### src/rtl/tetris_pkg.sv
// Shared piece definitions and LFSR tap selection for the piece generators.
package tetris_pkg;

  localparam int NUM_PIECE_TYPES = 7;
  localparam int PIECE_ID_W      = 3;

  typedef logic [PIECE_ID_W-1:0] piece_t;

  // Piece identities as produced by the generator.
  localparam piece_t I = 3'd0;
  localparam piece_t O = 3'd1;
  localparam piece_t T = 3'd2;
  localparam piece_t S = 3'd3;
  localparam piece_t Z = 3'd4;
  localparam piece_t J = 3'd5;
  localparam piece_t L = 3'd6;

  // Feedback mask for a right-shifting Fibonacci LFSR; bit k of the mask is
  // the state bit (width - tap) for the classic tap list of each width.
  function automatic logic [31:0] lfsr_taps(input int width);
    case (width)
      8:       return 32'h0000_001D;  // taps 8,6,5,4
      16:      return 32'h0000_002D;  // taps 16,14,13,11
      24:      return 32'h0000_0087;  // taps 24,23,22,17
      32:      return 32'hC000_0401;  // taps 32,22,2,1
      default: return 32'h0000_002D;
    endcase
  endfunction

endpackage

### src/rtl/lfsr_n.sv
// Right-shifting Fibonacci LFSR with synchronous load. A zero load value is
// replaced by SEED so the register can never enter the all-zero lock-up state.
module lfsr_n #(
  parameter int           W    = 16,
  parameter logic [W-1:0] SEED = 16'hACE1,
  parameter logic [W-1:0] TAPS = 16'h002D
) (
  input  logic         clk,
  input  logic         nreset,
  input  logic         load,
  input  logic [W-1:0] load_value,
  output logic [W-1:0] state
);

  // Shift toward the LSB every cycle; feedback enters at the MSB.
  always_ff @(posedge clk or negedge nreset) begin
    if (!nreset) begin
      state <= SEED;
    end else if (load) begin
      state <= (load_value == '0) ? SEED : load_value;
    end else begin
      state <= {^(state & TAPS), state[W-1:1]};
    end
  end

endmodule

### src/rtl/bag_randomizer.sv
// Bag-rule piece generator with a ready/pop queue and a lookahead preview.
// Each draw folds the low LFSR bits into a candidate type; in bag mode the
// first unused type at or after the candidate (wrapping) is taken instead.
module bag_randomizer
  import tetris_pkg::*;
#(
  parameter int                NUM_TYPES = NUM_PIECE_TYPES,
  parameter int                PIECE_W   = PIECE_ID_W,
  parameter int                PREVIEW   = 3,
  parameter int                LFSR_W    = 16,
  parameter logic [LFSR_W-1:0] SEED      = 16'hACE1
) (
  input  logic                         clk,
  input  logic                         nreset,
  input  logic                         seed_load,
  input  logic [LFSR_W-1:0]            seed,
  input  logic                         bag_mode,
  input  logic                         pop,
  output logic                         valid,
  output logic [PIECE_W-1:0]           next_piece,
  output logic [PREVIEW*PIECE_W-1:0]   preview,
  output logic [7:0]                   bag_count
);

  localparam int DEPTH = PREVIEW + 1;
  localparam int OCC_W = $clog2(DEPTH + 1);
  localparam int EXT_W = PIECE_W + 1;

  localparam logic [EXT_W-1:0]     NT_EXT    = EXT_W'(NUM_TYPES);
  localparam logic [OCC_W-1:0]     DEPTH_OCC = OCC_W'(DEPTH);
  localparam logic [NUM_TYPES-1:0] ALL_USED  = '1;
  localparam logic [LFSR_W-1:0]    TAPS      = LFSR_W'(lfsr_taps(LFSR_W));

  logic [LFSR_W-1:0]              lfsr_state;
  logic [DEPTH-1:0][PIECE_W-1:0]  queue;
  logic [OCC_W-1:0]               occupancy;
  logic [NUM_TYPES-1:0]           used;
  logic [NUM_TYPES-1:0]           used_next;
  logic [EXT_W-1:0]               cand_ext;
  logic [EXT_W-1:0]               scan_best;
  logic [EXT_W-1:0]               scan_dist;
  logic [EXT_W-1:0]               scan_t;
  logic [PIECE_W-1:0]             cand;
  logic [PIECE_W-1:0]             bag_pick;
  logic [PIECE_W-1:0]             draw;
  logic                           room;
  logic                           pop_ok;
  logic                           append;
  logic                           bag_done;

  lfsr_n #(
    .W    (LFSR_W),
    .SEED (SEED),
    .TAPS (TAPS)
  ) u_lfsr (
    .clk        (clk),
    .nreset     (nreset),
    .load       (seed_load),
    .load_value (seed),
    .state      (lfsr_state)
  );

  // Fold the raw slice into 0..NUM_TYPES-1; one subtraction is enough
  // because the raw range is less than twice the type count.
  always_comb begin
    cand_ext = {1'b0, lfsr_state[PIECE_W-1:0]};
    if (cand_ext >= NT_EXT) begin
      cand_ext = cand_ext - NT_EXT;
    end
  end

  assign cand = cand_ext[PIECE_W-1:0];

  // Bag pick: the unused type with the smallest forward distance from cand.
  // The mask is cleared as soon as it fills, so some type is always free.
  always_comb begin
    scan_best = NT_EXT;
    scan_dist = '0;
    scan_t    = '0;
    bag_pick  = cand;
    for (int t = 0; t < NUM_TYPES; t++) begin
      scan_t = EXT_W'(t);
      if (scan_t >= cand_ext) begin
        scan_dist = scan_t - cand_ext;
      end else begin
        scan_dist = scan_t + NT_EXT - cand_ext;
      end
      if (!used[t] && (scan_dist < scan_best)) begin
        scan_best = scan_dist;
        bag_pick  = scan_t[PIECE_W-1:0];
      end
    end
  end

  assign draw   = bag_mode ? bag_pick : cand;
  assign valid  = (occupancy == DEPTH_OCC);
  assign room   = (occupancy < DEPTH_OCC);
  assign pop_ok = pop && valid;
  assign append = room || pop_ok;

  // Mark the appended type; a full mask wraps to empty and closes the bag.
  always_comb begin
    used_next = used;
    bag_done  = 1'b0;
    if (append && bag_mode) begin
      used_next = used | (NUM_TYPES'(1) << draw);
      if (used_next == ALL_USED) begin
        used_next = '0;
        bag_done  = 1'b1;
      end
    end
  end

  // Queue: shift-and-append on pop, otherwise fill the first empty slot.
  always_ff @(posedge clk or negedge nreset) begin
    if (!nreset) begin
      queue     <= '0;
      occupancy <= '0;
    end else if (seed_load) begin
      queue     <= '0;
      occupancy <= '0;
    end else if (pop_ok) begin
      queue <= {draw, queue[DEPTH-1:1]};
    end else if (room) begin
      for (int i = 0; i < DEPTH; i++) begin
        if (occupancy == OCC_W'(i)) begin
          queue[i] <= draw;
        end
      end
      occupancy <= occupancy + 1'b1;
    end
  end

  // Bag bookkeeping; a reseed discards the partial bag but keeps the count.
  always_ff @(posedge clk or negedge nreset) begin
    if (!nreset) begin
      used      <= '0;
      bag_count <= '0;
    end else if (seed_load) begin
      used <= '0;
    end else begin
      used      <= used_next;
      bag_count <= bag_count + {7'd0, bag_done};
    end
  end

  assign next_piece = queue[0];
  assign preview    = queue[DEPTH-1:1];

  // Reset, load and zero-seed substitution together keep the LFSR off zero.
  a_lfsr_nonzero: assert property (@(posedge clk) disable iff (!nreset) lfsr_state != '0);

endmodule

### config.mk
export PLATFORM = asap7
export DESIGN_NAME = bag_randomizer
export DESIGN_NICKNAME = d
export VERILOG_FILES = /design/src/rtl/tetris_pkg.sv /design/src/rtl/lfsr_n.sv /design/src/rtl/bag_randomizer.sv
export SDC_FILE = /design/constraint.sdc
export NUM_CORES = 1
export LEC_CHECK = 0
export BUFFER_PORTS_ARGS = -buffer_cell BUFx3_ASAP7_75t_R
export CORE_MARGIN = 1
export CORE_UTILIZATION = 40
export CORNER = BC
export CTS_BUF_LIST = BUFx8_ASAP7_75t_R
export DETAILED_ROUTE_END_ITERATION = 7
export HOLD_SLACK_MARGIN = 12.0
export SLEW_MARGIN = 20
export SYNTH_ARGS = -nofsm -noshare
export SYNTH_HDL_FRONTEND = slang
export SYNTH_SLANG_ARGS = --single-unit
export TNS_END_PERCENT = 20
### constraint.sdc
# times in ps, capacitances in fF
create_clock -name clk -period 435 [get_ports clk]
set_input_delay 21.75 -clock clk [delete_from_list [all_inputs] [get_ports clk]]
set_output_delay 21.75 -clock clk [all_outputs]
set_load 3 [all_outputs]
==> results of run 1 <==
==> sequential cells by signal (all words and copies together) (netlist names) <==
signal,count
used,7
u_lfsr.state,16
occupancy,3
bag_count,8
preview,9
next_piece,3
==> power breakdown <==
| part | switching (mW) | internal, mW | leakage [nW] | total [mW] |
|---|---|---|---|---|
| clock network | 0.0536 | 0.0637 | 0.962 | 0.117 |
| logic | 0.161 | 0.175 | 35.0 | 0.336 |
| registers | 0.0161 | 0.137 | 5.02 | 0.153 |
| total | 0.231 | 0.376 | 41.0 | 0.606 |
==> per-stage QoR <==
| step | hold WS (ps) | setup TNS, ps |
|---|---|---|
| 2_1_floorplan | -4.042 | -758.1 |
| 3_3_place_gp | 36.34 | -868.6 |
| 3_5_place_dp | 36.59 | -959.8 |
| 4_1_cts | 13.03 | -907.5 |
| 5_1_grt | 12.42 | -1282 |
| 6_report | 12.97 | -979.8 |
==> cell type report <==
| class | instances | area [um2] |
|---|---|---|
| Fill cell | 668 | 55.00 |
| Multi-Input combinational cell | 285 | 31.16 |
| Sequential cell | 46 | 17.44 |
| Timing Repair Buffer | 159 | 14.13 |
| Tap cell | 82 | 2.391 |
| Tie cell | 46 | 2.012 |
| Inverter | 38 | 1.691 |
| Clock buffer | 6 | 1.050 |
| Clock inverter | 1 | 0.07290 |
==> final timing paths <==
check	end	slack (ps)	from	depth (start not counted)
worst max register to register	bag_count[7]	-62	u_lfsr.state[0]	18
min in group asynchronous	preview[8]	17	nreset	3
max in group asynchronous	u_lfsr.state[0]	347	nreset	3
worst min register to register	next_piece[2]	39	next_piece[2]	1
worst max-delay path	bag_count[7]	-62	u_lfsr.state[0]	18
worst min-delay path	u_lfsr.state[0]	13	seed[0]	3
==> synthesized netlist by cell type, types with 2 or more instances <==
cell and instances:
OA211x2 5, DFFASRHQNx1 46, AND2x2 17, AND4x1 3, OA31x2 2, NOR3x1 3
BUFx3 3, AND3x1 22, NAND2x1 28, NAND3x1 2, XNOR2x1 4, OR5x1 4
AO22x1 7, NOR2x1 18, AO221x1 6, AOI221x1 2, AO21x1 43, OR4x1 14
OR3x1 17, OAI21x1 12, BUFx2 15, OAI22x1 5, INVx1 36, AOI211x1 3
OA21x2 19, AND5x1 2, BUFx6f 3, AO32x1 7, AOI21x1 10, OR2x2 9
BUFx4f 2, XNOR2x2 8, INVx2 2, OA22x2 5
==> kinds of logic after synthesis <==
family,count (synthesis),share of synthesized area [%]
XOR/XNOR,13,4.155
AND/OR/NAND/NOR,141,25.58
flip-flops,46,33.80
other,1,0.08479
AO/OA/AOI/OAI,130,29.17
buffers and inverters,61,7.207
==> critical path: cells and delay by family, from the launching register on <==
family          cells  cell delay (ps)
buf+inv             2               38
simple gates        5              122
flops               1               51
compound gates     10              246
xor+xnor            1               21
==> layer usage <==
metal  vias up  GRT usage (%)  routed length, um
M1        1730              -                  -
M2        2484          19.86                478
M3         223          17.61                622
M4          29          1.678                 87
M5           0          1.832                 32
M6           0              0                  0
M7           -              0                  0
==> what timing repair did <==
action                                  CTS  global route
endpoints found under the hold margin    55             2
gates cloned                              3             0
endpoints found under the setup margin   24            25
pin swaps                                30            30
setup buffers                             6             6
resized for setup                        12             4
hold buffers                             32             1
==> reports/summary.txt, run 1 <==
count of max-cap constraint violations = 0
Slew Viols, Final = 0
Final Hold Fails = 0
Routed Antenna Nets = 0
top cell type's share of synthesized area = 33.80%
Final WS setup = -61.82 ps
Skew-Pair Late Insertion Delay = 38 ps
Initial Util = 41.29%
CP Class = reg2reg
share of the yosys chip area belonging to registers = 33.80%
Final Util = 55.98%
Worst VDD drop = 5.962 mV
worst path cell trace = BUFx3 -> NOR2x1 -> AO22x1 -> AO32x1 -> OR4x1 -> BUFx3 -> AO221x1 -> OA211x2 -> AO32x1 -> AO32x1 -> AO221x1 -> OA211x2 -> OR4x1 -> OA21x2 -> OR4x1 -> AO32x2 -> OR4x1 -> XNOR2x2
Required @ worst endpoint = 459 ps
Clock Skew = 2.498 ps
Slew HR = 49.71%
Num CTS Buffers = 5
last weighted congestion value of the routability-driven placer = 0.5888
DIE AREA = 178.4 um2
fin crit period = 496.8 ps
DR vias/cell = 6.736
Die W = 13.36 um
Synth Instances = 392
Avg WL per Cell = 1.840 um
Slew @ Worst Pin = 160.9 ps
Worst Path Arrival = 521 ps
Post-Layout Cell Count = 663
number of global-route vias before repair = 4184
Hold Path Class = in2reg
leak pwr = 41.02 nW
Yosys top cell by area = DFFASRHQNx1
global-route wire length before repair = 1988 um
Detailed Route WL = 1220 um
Total GRT Usage = 8.432%
Post-Place Worst Slack = -64.97 ps
Setup violations, final = 24
CTS clk-pin slew, worst paths = 13 ps
# port buffers = 41
CP Capture Type = register
layout cell share with drive strength beyond 1 = 42.86%
Area growth, synth to finish = 35.59%
final worst path period share = 114.2%
top_reg_cell synth = DFFASRHQNx1
Die Y = 13.36 um
Syn. warnings = 1
Final Total Pwr = 0.6065 mW
Post-Place Cells = 608
placed cell area = 64.36 um2
grt ovf = 0
post-route cell area = 69.94 um2
DP HPWL = 878.5 um
core box area = 124.9 um2
violated checks = setup timing
# DRC = 0
syn_area_per_cell = 0.1316 um2
ys async rst share = 100.0%
most frequent cells in the layout = BUFx3 (114), DFFASRHQNx1 (46), TIEHIx1 (46), AO21x1 (40), INVx1 (36)
Seq cells post-synth = 46
drt first-iter violations = 62
# clock sinks = 46
crit-path max cell delay = 51 ps
Longest Clk Path Bufs = 2
H-Tree Depth = 2
crit path max fanout = 5
CP most frequent cell = OR4x1
row count = 41
status = finished with violations
commonest non-fill, non-tap cell in the layout = BUFx3
RSZ-0062 raised after global routing = true
# nets final = 602
CTS tree = built
DR vias = 4466
ranking of synthesized cells by area = DFFASRHQNx1 (34%), AO21x1 (7.3%), NAND2x1 (4.7%)
total I/O pin count = 42
Yosys cell types = 42
largest net degree at the start of global routing = 47
root buf cell = BUFx8
Fmax achieved = 2013 MHz
nature of the critical path startpoint = register
Initial DRT Pass Iterations = 4
# diodes = 0
Post-Syn Area = 51.58 um2
Power Density = 8672 mW/mm2
CP max-delay cell = DFFASRHQNx1
No activity file was read; power rests on OpenSTA's default activity.
==> run 2, diff against run 1 <==
--- a/config.mk
+++ b/config.mk
@@ -6,6 +6,7 @@
 export NUM_CORES = 1
 export LEC_CHECK = 0
 export BUFFER_PORTS_ARGS = -buffer_cell BUFx3_ASAP7_75t_R
+export CORE_ASPECT_RATIO = 0.9
 export CORE_MARGIN = 1
 export CORE_UTILIZATION = 40
 export CORNER = BC
==> reports/summary.txt, run 2 (synthesis results as in run 1) <==
Post-Layout Cell Count = 663 (unchanged)
Clock Skew = 2.363 ps (was 2.498 ps)
nature of the critical path startpoint = register (unchanged)
worst r2r src = u_lfsr.state[0] (unchanged)
worst path cell trace = BUFx6f -> BUFx6f -> NOR2x1 -> AO22x1 -> AO32x1 -> OR4x1 -> AO32x1 -> BUFx3 -> OAI21x1 -> AO21x1 -> AO32x1 -> AOI221x1 -> BUFx3 -> OAI22x1 -> AO22x2 -> BUFx6f -> AOI21x1 -> OR4x1 -> AO32x2 -> OR4x1 -> XNOR2x2 (was BUFx3 -> NOR2x1 -> AO22x1 -> AO32x1 -> OR4x1 -> BUFx3 -> AO221x1 -> OA211x2 -> AO32x1 -> AO32x1 -> AO221x1 -> OA211x2 -> OR4x1 -> OA21x2 -> OR4x1 -> AO32x2 -> OR4x1 -> XNOR2x2)
Required @ worst endpoint = 459 ps (about the same)
RSZ-0062 raised after global routing = true (unchanged)
count of max-cap constraint violations = 0 (unchanged)
Worst VDD drop = 3.568 mV (was 5.962 mV)
CP Buf/Inv Count = 5 (was 2)
WL M2 = 489 um (was 478 um)
Post-Place Cells = 605 (was 608)
violated checks = setup timing (unchanged)
Detailed Route WL = 1210 um (was 1220 um)
Num CTS Buffers = 5 (unchanged)
# port buffers = 41 (unchanged)
commonest non-fill, non-tap cell in the layout = BUFx3 (unchanged)
Initial DRT Pass Iterations = 4 (unchanged)
Power Density = 8641 mW/mm2 (was 8672 mW/mm2)
Avg WL per Cell = 1.825 um (was 1.840 um)
Setup crit start = u_lfsr.state[0] (unchanged)
Slew @ Worst Pin = 158.6 ps (was 160.9 ps)
crit path max fanout = 6 (was 5)
Die Y = 12.77 um (was 13.36 um)
Setup violations, final = 22 (was 24)
# clock sinks = 46 (unchanged)
drt first-iter violations = 125 (was 62)
last weighted congestion value of the routability-driven placer = 0.5893 (was 0.5888)
global-route wire length before repair = 1974 um (was 1988 um)
most frequent cells in the layout = BUFx3 (116), DFFASRHQNx1 (46), TIEHIx1 (46), AO21x1 (40), INVx1 (36) (was BUFx3 (114), DFFASRHQNx1 (46), TIEHIx1 (46), AO21x1 (40), INVx1 (36))
Crit path depth = 21 (was 18)
Skew-Pair Late Insertion Delay = 37 ps (was 38 ps)
# diodes = 0 (unchanged)
H-Tree Depth = 2 (unchanged)
Die W = 13.97 um (was 13.36 um)
DP HPWL = 871.5 um (was 878.5 um)
setup total negative slack = -950.3 ps (was -979.8 ps)
Initial Util = 41.05% (was 41.29%)
DR vias/cell = 6.778 (was 6.736)
M3 WL = 594 um (was 622 um)
Final Util = 55.76% (was 55.98%)
root buf cell = BUFx8 (unchanged)
Slew HR = 50.45% (was 49.71%)
Fmax achieved = 2008 MHz (was 2013 MHz)
Worst Path Arrival = 522 ps (was 521 ps)
grt ovf = 0 (unchanged)
Largest Register = u_lfsr.state (unchanged)
# nets final = 605 (was 602)
post-route cell area = 70.07 um2 (was 69.94 um2)
status = finished with violations (unchanged)
DIE AREA = 178.4 um2 (about the same)
Final WS setup = -63.13 ps (was -61.82 ps)
Worst path top cell family by delay = compound AO/OA/AOI/OAI gates (unchanged)
DR vias = 4494 (was 4466)
CP max-delay cell = DFFASRHQNx1 (unchanged)
fin crit period = 498.1 ps (was 496.8 ps)
placed cell area = 64.15 um2 (was 64.36 um2)
total I/O pin count = 42 (unchanged)
max FFs per register = 16 (unchanged)
final worst path period share = 114.5% (was 114.2%)
largest net degree at the start of global routing = 44 (was 47)
layout cell share with drive strength beyond 1 = 42.91% (was 42.86%)
M4 wire len = 104 um (was 87 um)
Area growth, synth to finish = 35.84% (was 35.59%)
CTS clk-pin slew, worst paths = 14 ps (was 13 ps)
Hold Path Class = in2async (was in2reg)
CP Class = reg2reg (unchanged)
row count = 39 (was 41)
number of global-route vias before repair = 4198 (was 4184)
worst reg-to-reg path cell count = 21 (was 18)
Longest Clk Path Bufs = 2 (unchanged)
CP Capture Type = register (unchanged)
Fillers = 673 (was 668)
CTS tree = built (unchanged)
leak pwr = 40.98 nW (was 41.02 nW)
Routed Antenna Nets = 0 (unchanged)
# DRC = 0 (unchanged)
Slew Viols, Final = 0 (unchanged)
footprint of the multi-input gates = 31.26 um2 (was 31.16 um2)
Total GRT Usage = 8.338% (was 8.432%)
WHS = 12.86 ps (was 12.97 ps)
crit-path max cell delay = 43 ps (was 51 ps)
Reg area = 17.44 um2 (unchanged)
core box area = 125.7 um2 (was 124.9 um2)
Final Hold Fails = 0 (unchanged)
## run 2: tightest hold or removal path, cell delays in order
cell and delay (ps):
BUFx2 10, BUFx2 11, BUFx3 33
## run 2: cell type report
class	count	share of cell area, %
tie cells	46	2.871
clock inverters	2	0.2081
inverters	38	2.414
flip-flops and latches	46	24.89
repair buffers	161	20.27
multi-input cells	286	44.61
clock buffers	6	1.498
well taps	78	3.246
## run 2: power by group
part	total, mW	internal, mW	switching (mW)
sequential	0.154	0.137	0.0168
clock	0.119	0.0648	0.0543
combinational	0.333	0.173	0.160
## run 2: routing by layer
metal  GRT usage, %  up-vias  part of all wire (%)
M7                0        -                     0
M6                0        0                     0
M5            1.189        0                   1.7
M4            2.160       30                   8.6
M3            16.67      245                    49
M2            20.57     2478                    40
M1                -     1741                     -
## run 2: what timing repair did
| action | CTS | global route |
|---|---|---|
| setup buffers | 11 | 3 |
| gates cloned | 2 | 0 |
| endpoints found under the setup margin | 23 | 24 |
| endpoints found under the hold margin | 55 | 0 |
| pin swaps | 20 | 20 |
| gates resized for setup | 7 | 6 |
| hold buffers | 34 | 0 |
## run 2: metrics by stage
step	worst slack [ps]	power, mW
after floorplan	-55.85	0.3723
after global placement	-60.03	0.4588
after detailed placement	-65.45	0.4598
after CTS	-57.02	0.6015
after global routing	-72.89	0.6265
final	-63.13	0.6055
## run 2: worst paths after layout
check,end,slack [ps]
worst min-delay path,used[5],13
max in group asynchronous,u_lfsr.state[0],356
worst min register to register,next_piece[1],39
min in group clk,u_lfsr.state[0],14
worst max-delay path,bag_count[7],-63
worst max register to register,bag_count[7],-63
==> run 3, diff against run 2 <==
--- a/config.mk
+++ b/config.mk
@@ -13,6 +13,7 @@
 export CTS_BUF_LIST = BUFx8_ASAP7_75t_R
 export DETAILED_ROUTE_END_ITERATION = 7
 export HOLD_SLACK_MARGIN = 12.0
+export SKIP_CTS_REPAIR_TIMING = 1
 export SLEW_MARGIN = 20
 export SYNTH_ARGS = -nofsm -noshare
 export SYNTH_HDL_FRONTEND = slang
==> constraint.sdc (replaced) <==
# times in ps, capacitances in fF
create_clock -name clk -period 435 [get_ports clk]
set_input_delay 87 -clock clk [delete_from_list [all_inputs] [get_ports clk]]
set_output_delay 87 -clock clk [all_outputs]
set_load 3 [all_outputs]
==> reports/summary.txt, run 3 (synthesis results as in run 1) <==
Post-Layout Cell Count = 621 (was 663)
final worst path period share = 113.5% (was 114.5%)
largest net degree at the start of global routing = 47 (was 44)
DIE AREA = 178.4 um2 (unchanged)
Slew HR = 49.24% (was 50.45%)
# diodes = 0 (unchanged)
Initial Util = 41.05% (unchanged)
CP Class = reg2reg (unchanged)
Longest Clk Path Bufs = 2 (unchanged)
grt ovf = 0 (unchanged)
Post-Place Cells = 605 (unchanged)
Worst Path Arrival = 518 ps (was 522 ps)
Fillers = 672 (was 673)
Worst path top cell family by delay = compound AO/OA/AOI/OAI gates (unchanged)
RSZ-0062 raised after global routing = true (unchanged)
DR vias/cell = 7.042 (was 6.778)
last weighted congestion value of the routability-driven placer = 0.5893 (unchanged)
Setup violations, final = 21 (was 22)
H-Tree Depth = 2 (unchanged)
CTS clk-pin slew, worst paths = 13 ps (was 14 ps)
violated checks = setup timing (unchanged)
Detailed Route WL = 1159 um (was 1210 um)
most frequent cells in the layout = BUFx3 (110), DFFASRHQNx1 (46), TIEHIx1 (46), AO21x1 (40), INVx1 (36) (was BUFx3 (116), DFFASRHQNx1 (46), TIEHIx1 (46), AO21x1 (40), INVx1 (36))
crit-path max cell delay = 46 ps (was 43 ps)
CP Capture Type = register (unchanged)
DP HPWL = 871.5 um (unchanged)
CP Buf/Inv Count = 1 (was 5)
WHS = 38.87 ps (was 12.86 ps)
Die W = 13.97 um (unchanged)
Avg WL per Cell = 1.866 um (was 1.825 um)
global-route wire length before repair = 1843 um (was 1974 um)
worst path cell trace = BUFx6f -> AND2x4 -> AO22x1 -> AO32x1 -> OR4x1 -> AO32x1 -> OA211x2 -> AO32x1 -> AO32x1 -> AO221x1 -> OA211x2 -> OR4x1 -> OA21x2 -> OR4x1 -> AO32x2 -> OR4x1 -> XNOR2x2 (was BUFx6f -> BUFx6f -> NOR2x1 -> AO22x1 -> AO32x1 -> OR4x1 -> AO32x1 -> BUFx3 -> OAI21x1 -> AO21x1 -> AO32x1 -> AOI221x1 -> BUFx3 -> OAI22x1 -> AO22x2 -> BUFx6f -> AOI21x1 -> OR4x1 -> AO32x2 -> OR4x1 -> XNOR2x2)
Slew @ Worst Pin = 162.4 ps (was 158.6 ps)
leak pwr = 38.78 nW (was 40.98 nW)
# port buffers = 41 (unchanged)
crit path max fanout = 6 (unchanged)
Num CTS Buffers = 5 (unchanged)
Fmax achieved = 2026 MHz (was 2008 MHz)
core box area = 125.7 um2 (unchanged)
Hold Path Class = reg2reg (was in2async)
max FFs per register = 16 (unchanged)
Slew Viols, Final = 0 (unchanged)
drt first-iter violations = 104 (was 125)
Routed Antenna Nets = 0 (unchanged)
Worst VDD drop = 3.220 mV (was 3.568 mV)
CTS tree = built (unchanged)
layout cell share with drive strength beyond 1 = 38.67% (was 42.91%)
Final Hold Fails = 0 (unchanged)
# nets final = 563 (was 605)
# DRC = 0 (unchanged)
DR vias = 4373 (was 4494)
Largest Register = u_lfsr.state (unchanged)
status = finished with violations (unchanged)
commonest non-fill, non-tap cell in the layout = BUFx3 (unchanged)
hold path cells = 1
root buf cell = BUFx8 (unchanged)
# clock sinks = 46 (unchanged)
number of global-route vias before repair = 3959 (was 4198)
row count = 39 (unchanged)
CP max-delay cell = DFFASRHQNx1 (unchanged)
total I/O pin count = 42 (unchanged)
Skew-Pair Late Insertion Delay = 37 ps (about the same)
Power Density = 8839 mW/mm2 (was 8641 mW/mm2)
Initial DRT Pass Iterations = 4 (unchanged)
worst reg-to-reg path cell count = 17 (was 21)
Area growth, synth to finish = 29.65% (was 35.84%)
Total GRT Usage = 7.732% (was 8.338%)
Final WS setup = -58.67 ps (was -63.13 ps)
fin crit period = 493.7 ps (was 498.1 ps)
Final Util = 53.22% (was 55.76%)
Crit path depth = 17 (was 21)
Clock Skew = 1.928 ps (was 2.363 ps)
Required @ worst endpoint = 459 ps (about the same)
count of max-cap constraint violations = 0 (unchanged)
nature of the critical path startpoint = register (unchanged)
Die Y = 12.77 um (unchanged)
==> run 3: power breakdown <==
group | switching [mW] | internal, mW | leakage [nW]
clock | 0.0549 | 0.0648 | 1.01
combinational | 0.156 | 0.162 | 32.8
sequential | 0.0169 | 0.137 | 5.02
==> run 3: through the flow <==
step / worst slack, ps / setup TNS, ps / total power, mW / instance area (um2)
after floorplan: -55.85 / -758.1 / 0.3723 / 53.76
after CTS: -68.60 / -1025 / 0.5791 / 65.35
after detailed placement: -65.45 / -940.7 / 0.4598 / 64.15
final: -58.67 / -833.6 / 0.5912 / 66.88
after global routing: -68.50 / -1091 / 0.6118 / 66.88
after global placement: -60.03 / -870.6 / 0.4588 / 64.15
==> run 3: area by class of cell <==
class / instances / area, um2 / area share (%)
Tap cell: 78 / 2.274 / 3.401
Timing Repair Buffer: 119 / 10.94 / 16.35
Tie cell: 46 / 2.012 / 3.009
Multi-Input combinational cell: 286 / 31.33 / 46.85
Sequential cell: 46 / 17.44 / 26.07
Clock inverter: 2 / 0.1458 / 0.2180
Inverter: 38 / 1.691 / 2.529
Clock buffer: 6 / 1.050 / 1.570
==> run 3: path summary, 6_finish.rpt <==
path / from / endpoint / slack [ps]
worst max-delay path: u_lfsr.state[0] / bag_count[4] / -59
worst min-delay path: next_piece[1] / next_piece[1] / 39
worst max register to register: u_lfsr.state[0] / bag_count[4] / -59
worst min register to register: next_piece[1] / next_piece[1] / 39
max in group asynchronous: nreset / u_lfsr.state[10] / 310
min in group asynchronous: nreset / used[5] / 60
==> run 3: routing by layer <==
layer	vias to the layer above	routed length, um	track usage (%)
M2	2454	485	19.36
M7	-	0	0
M3	232	546	15.17
M1	1657	-	-
M4	30	103	1.982
M6	0	0	0
M5	0	24	1.189
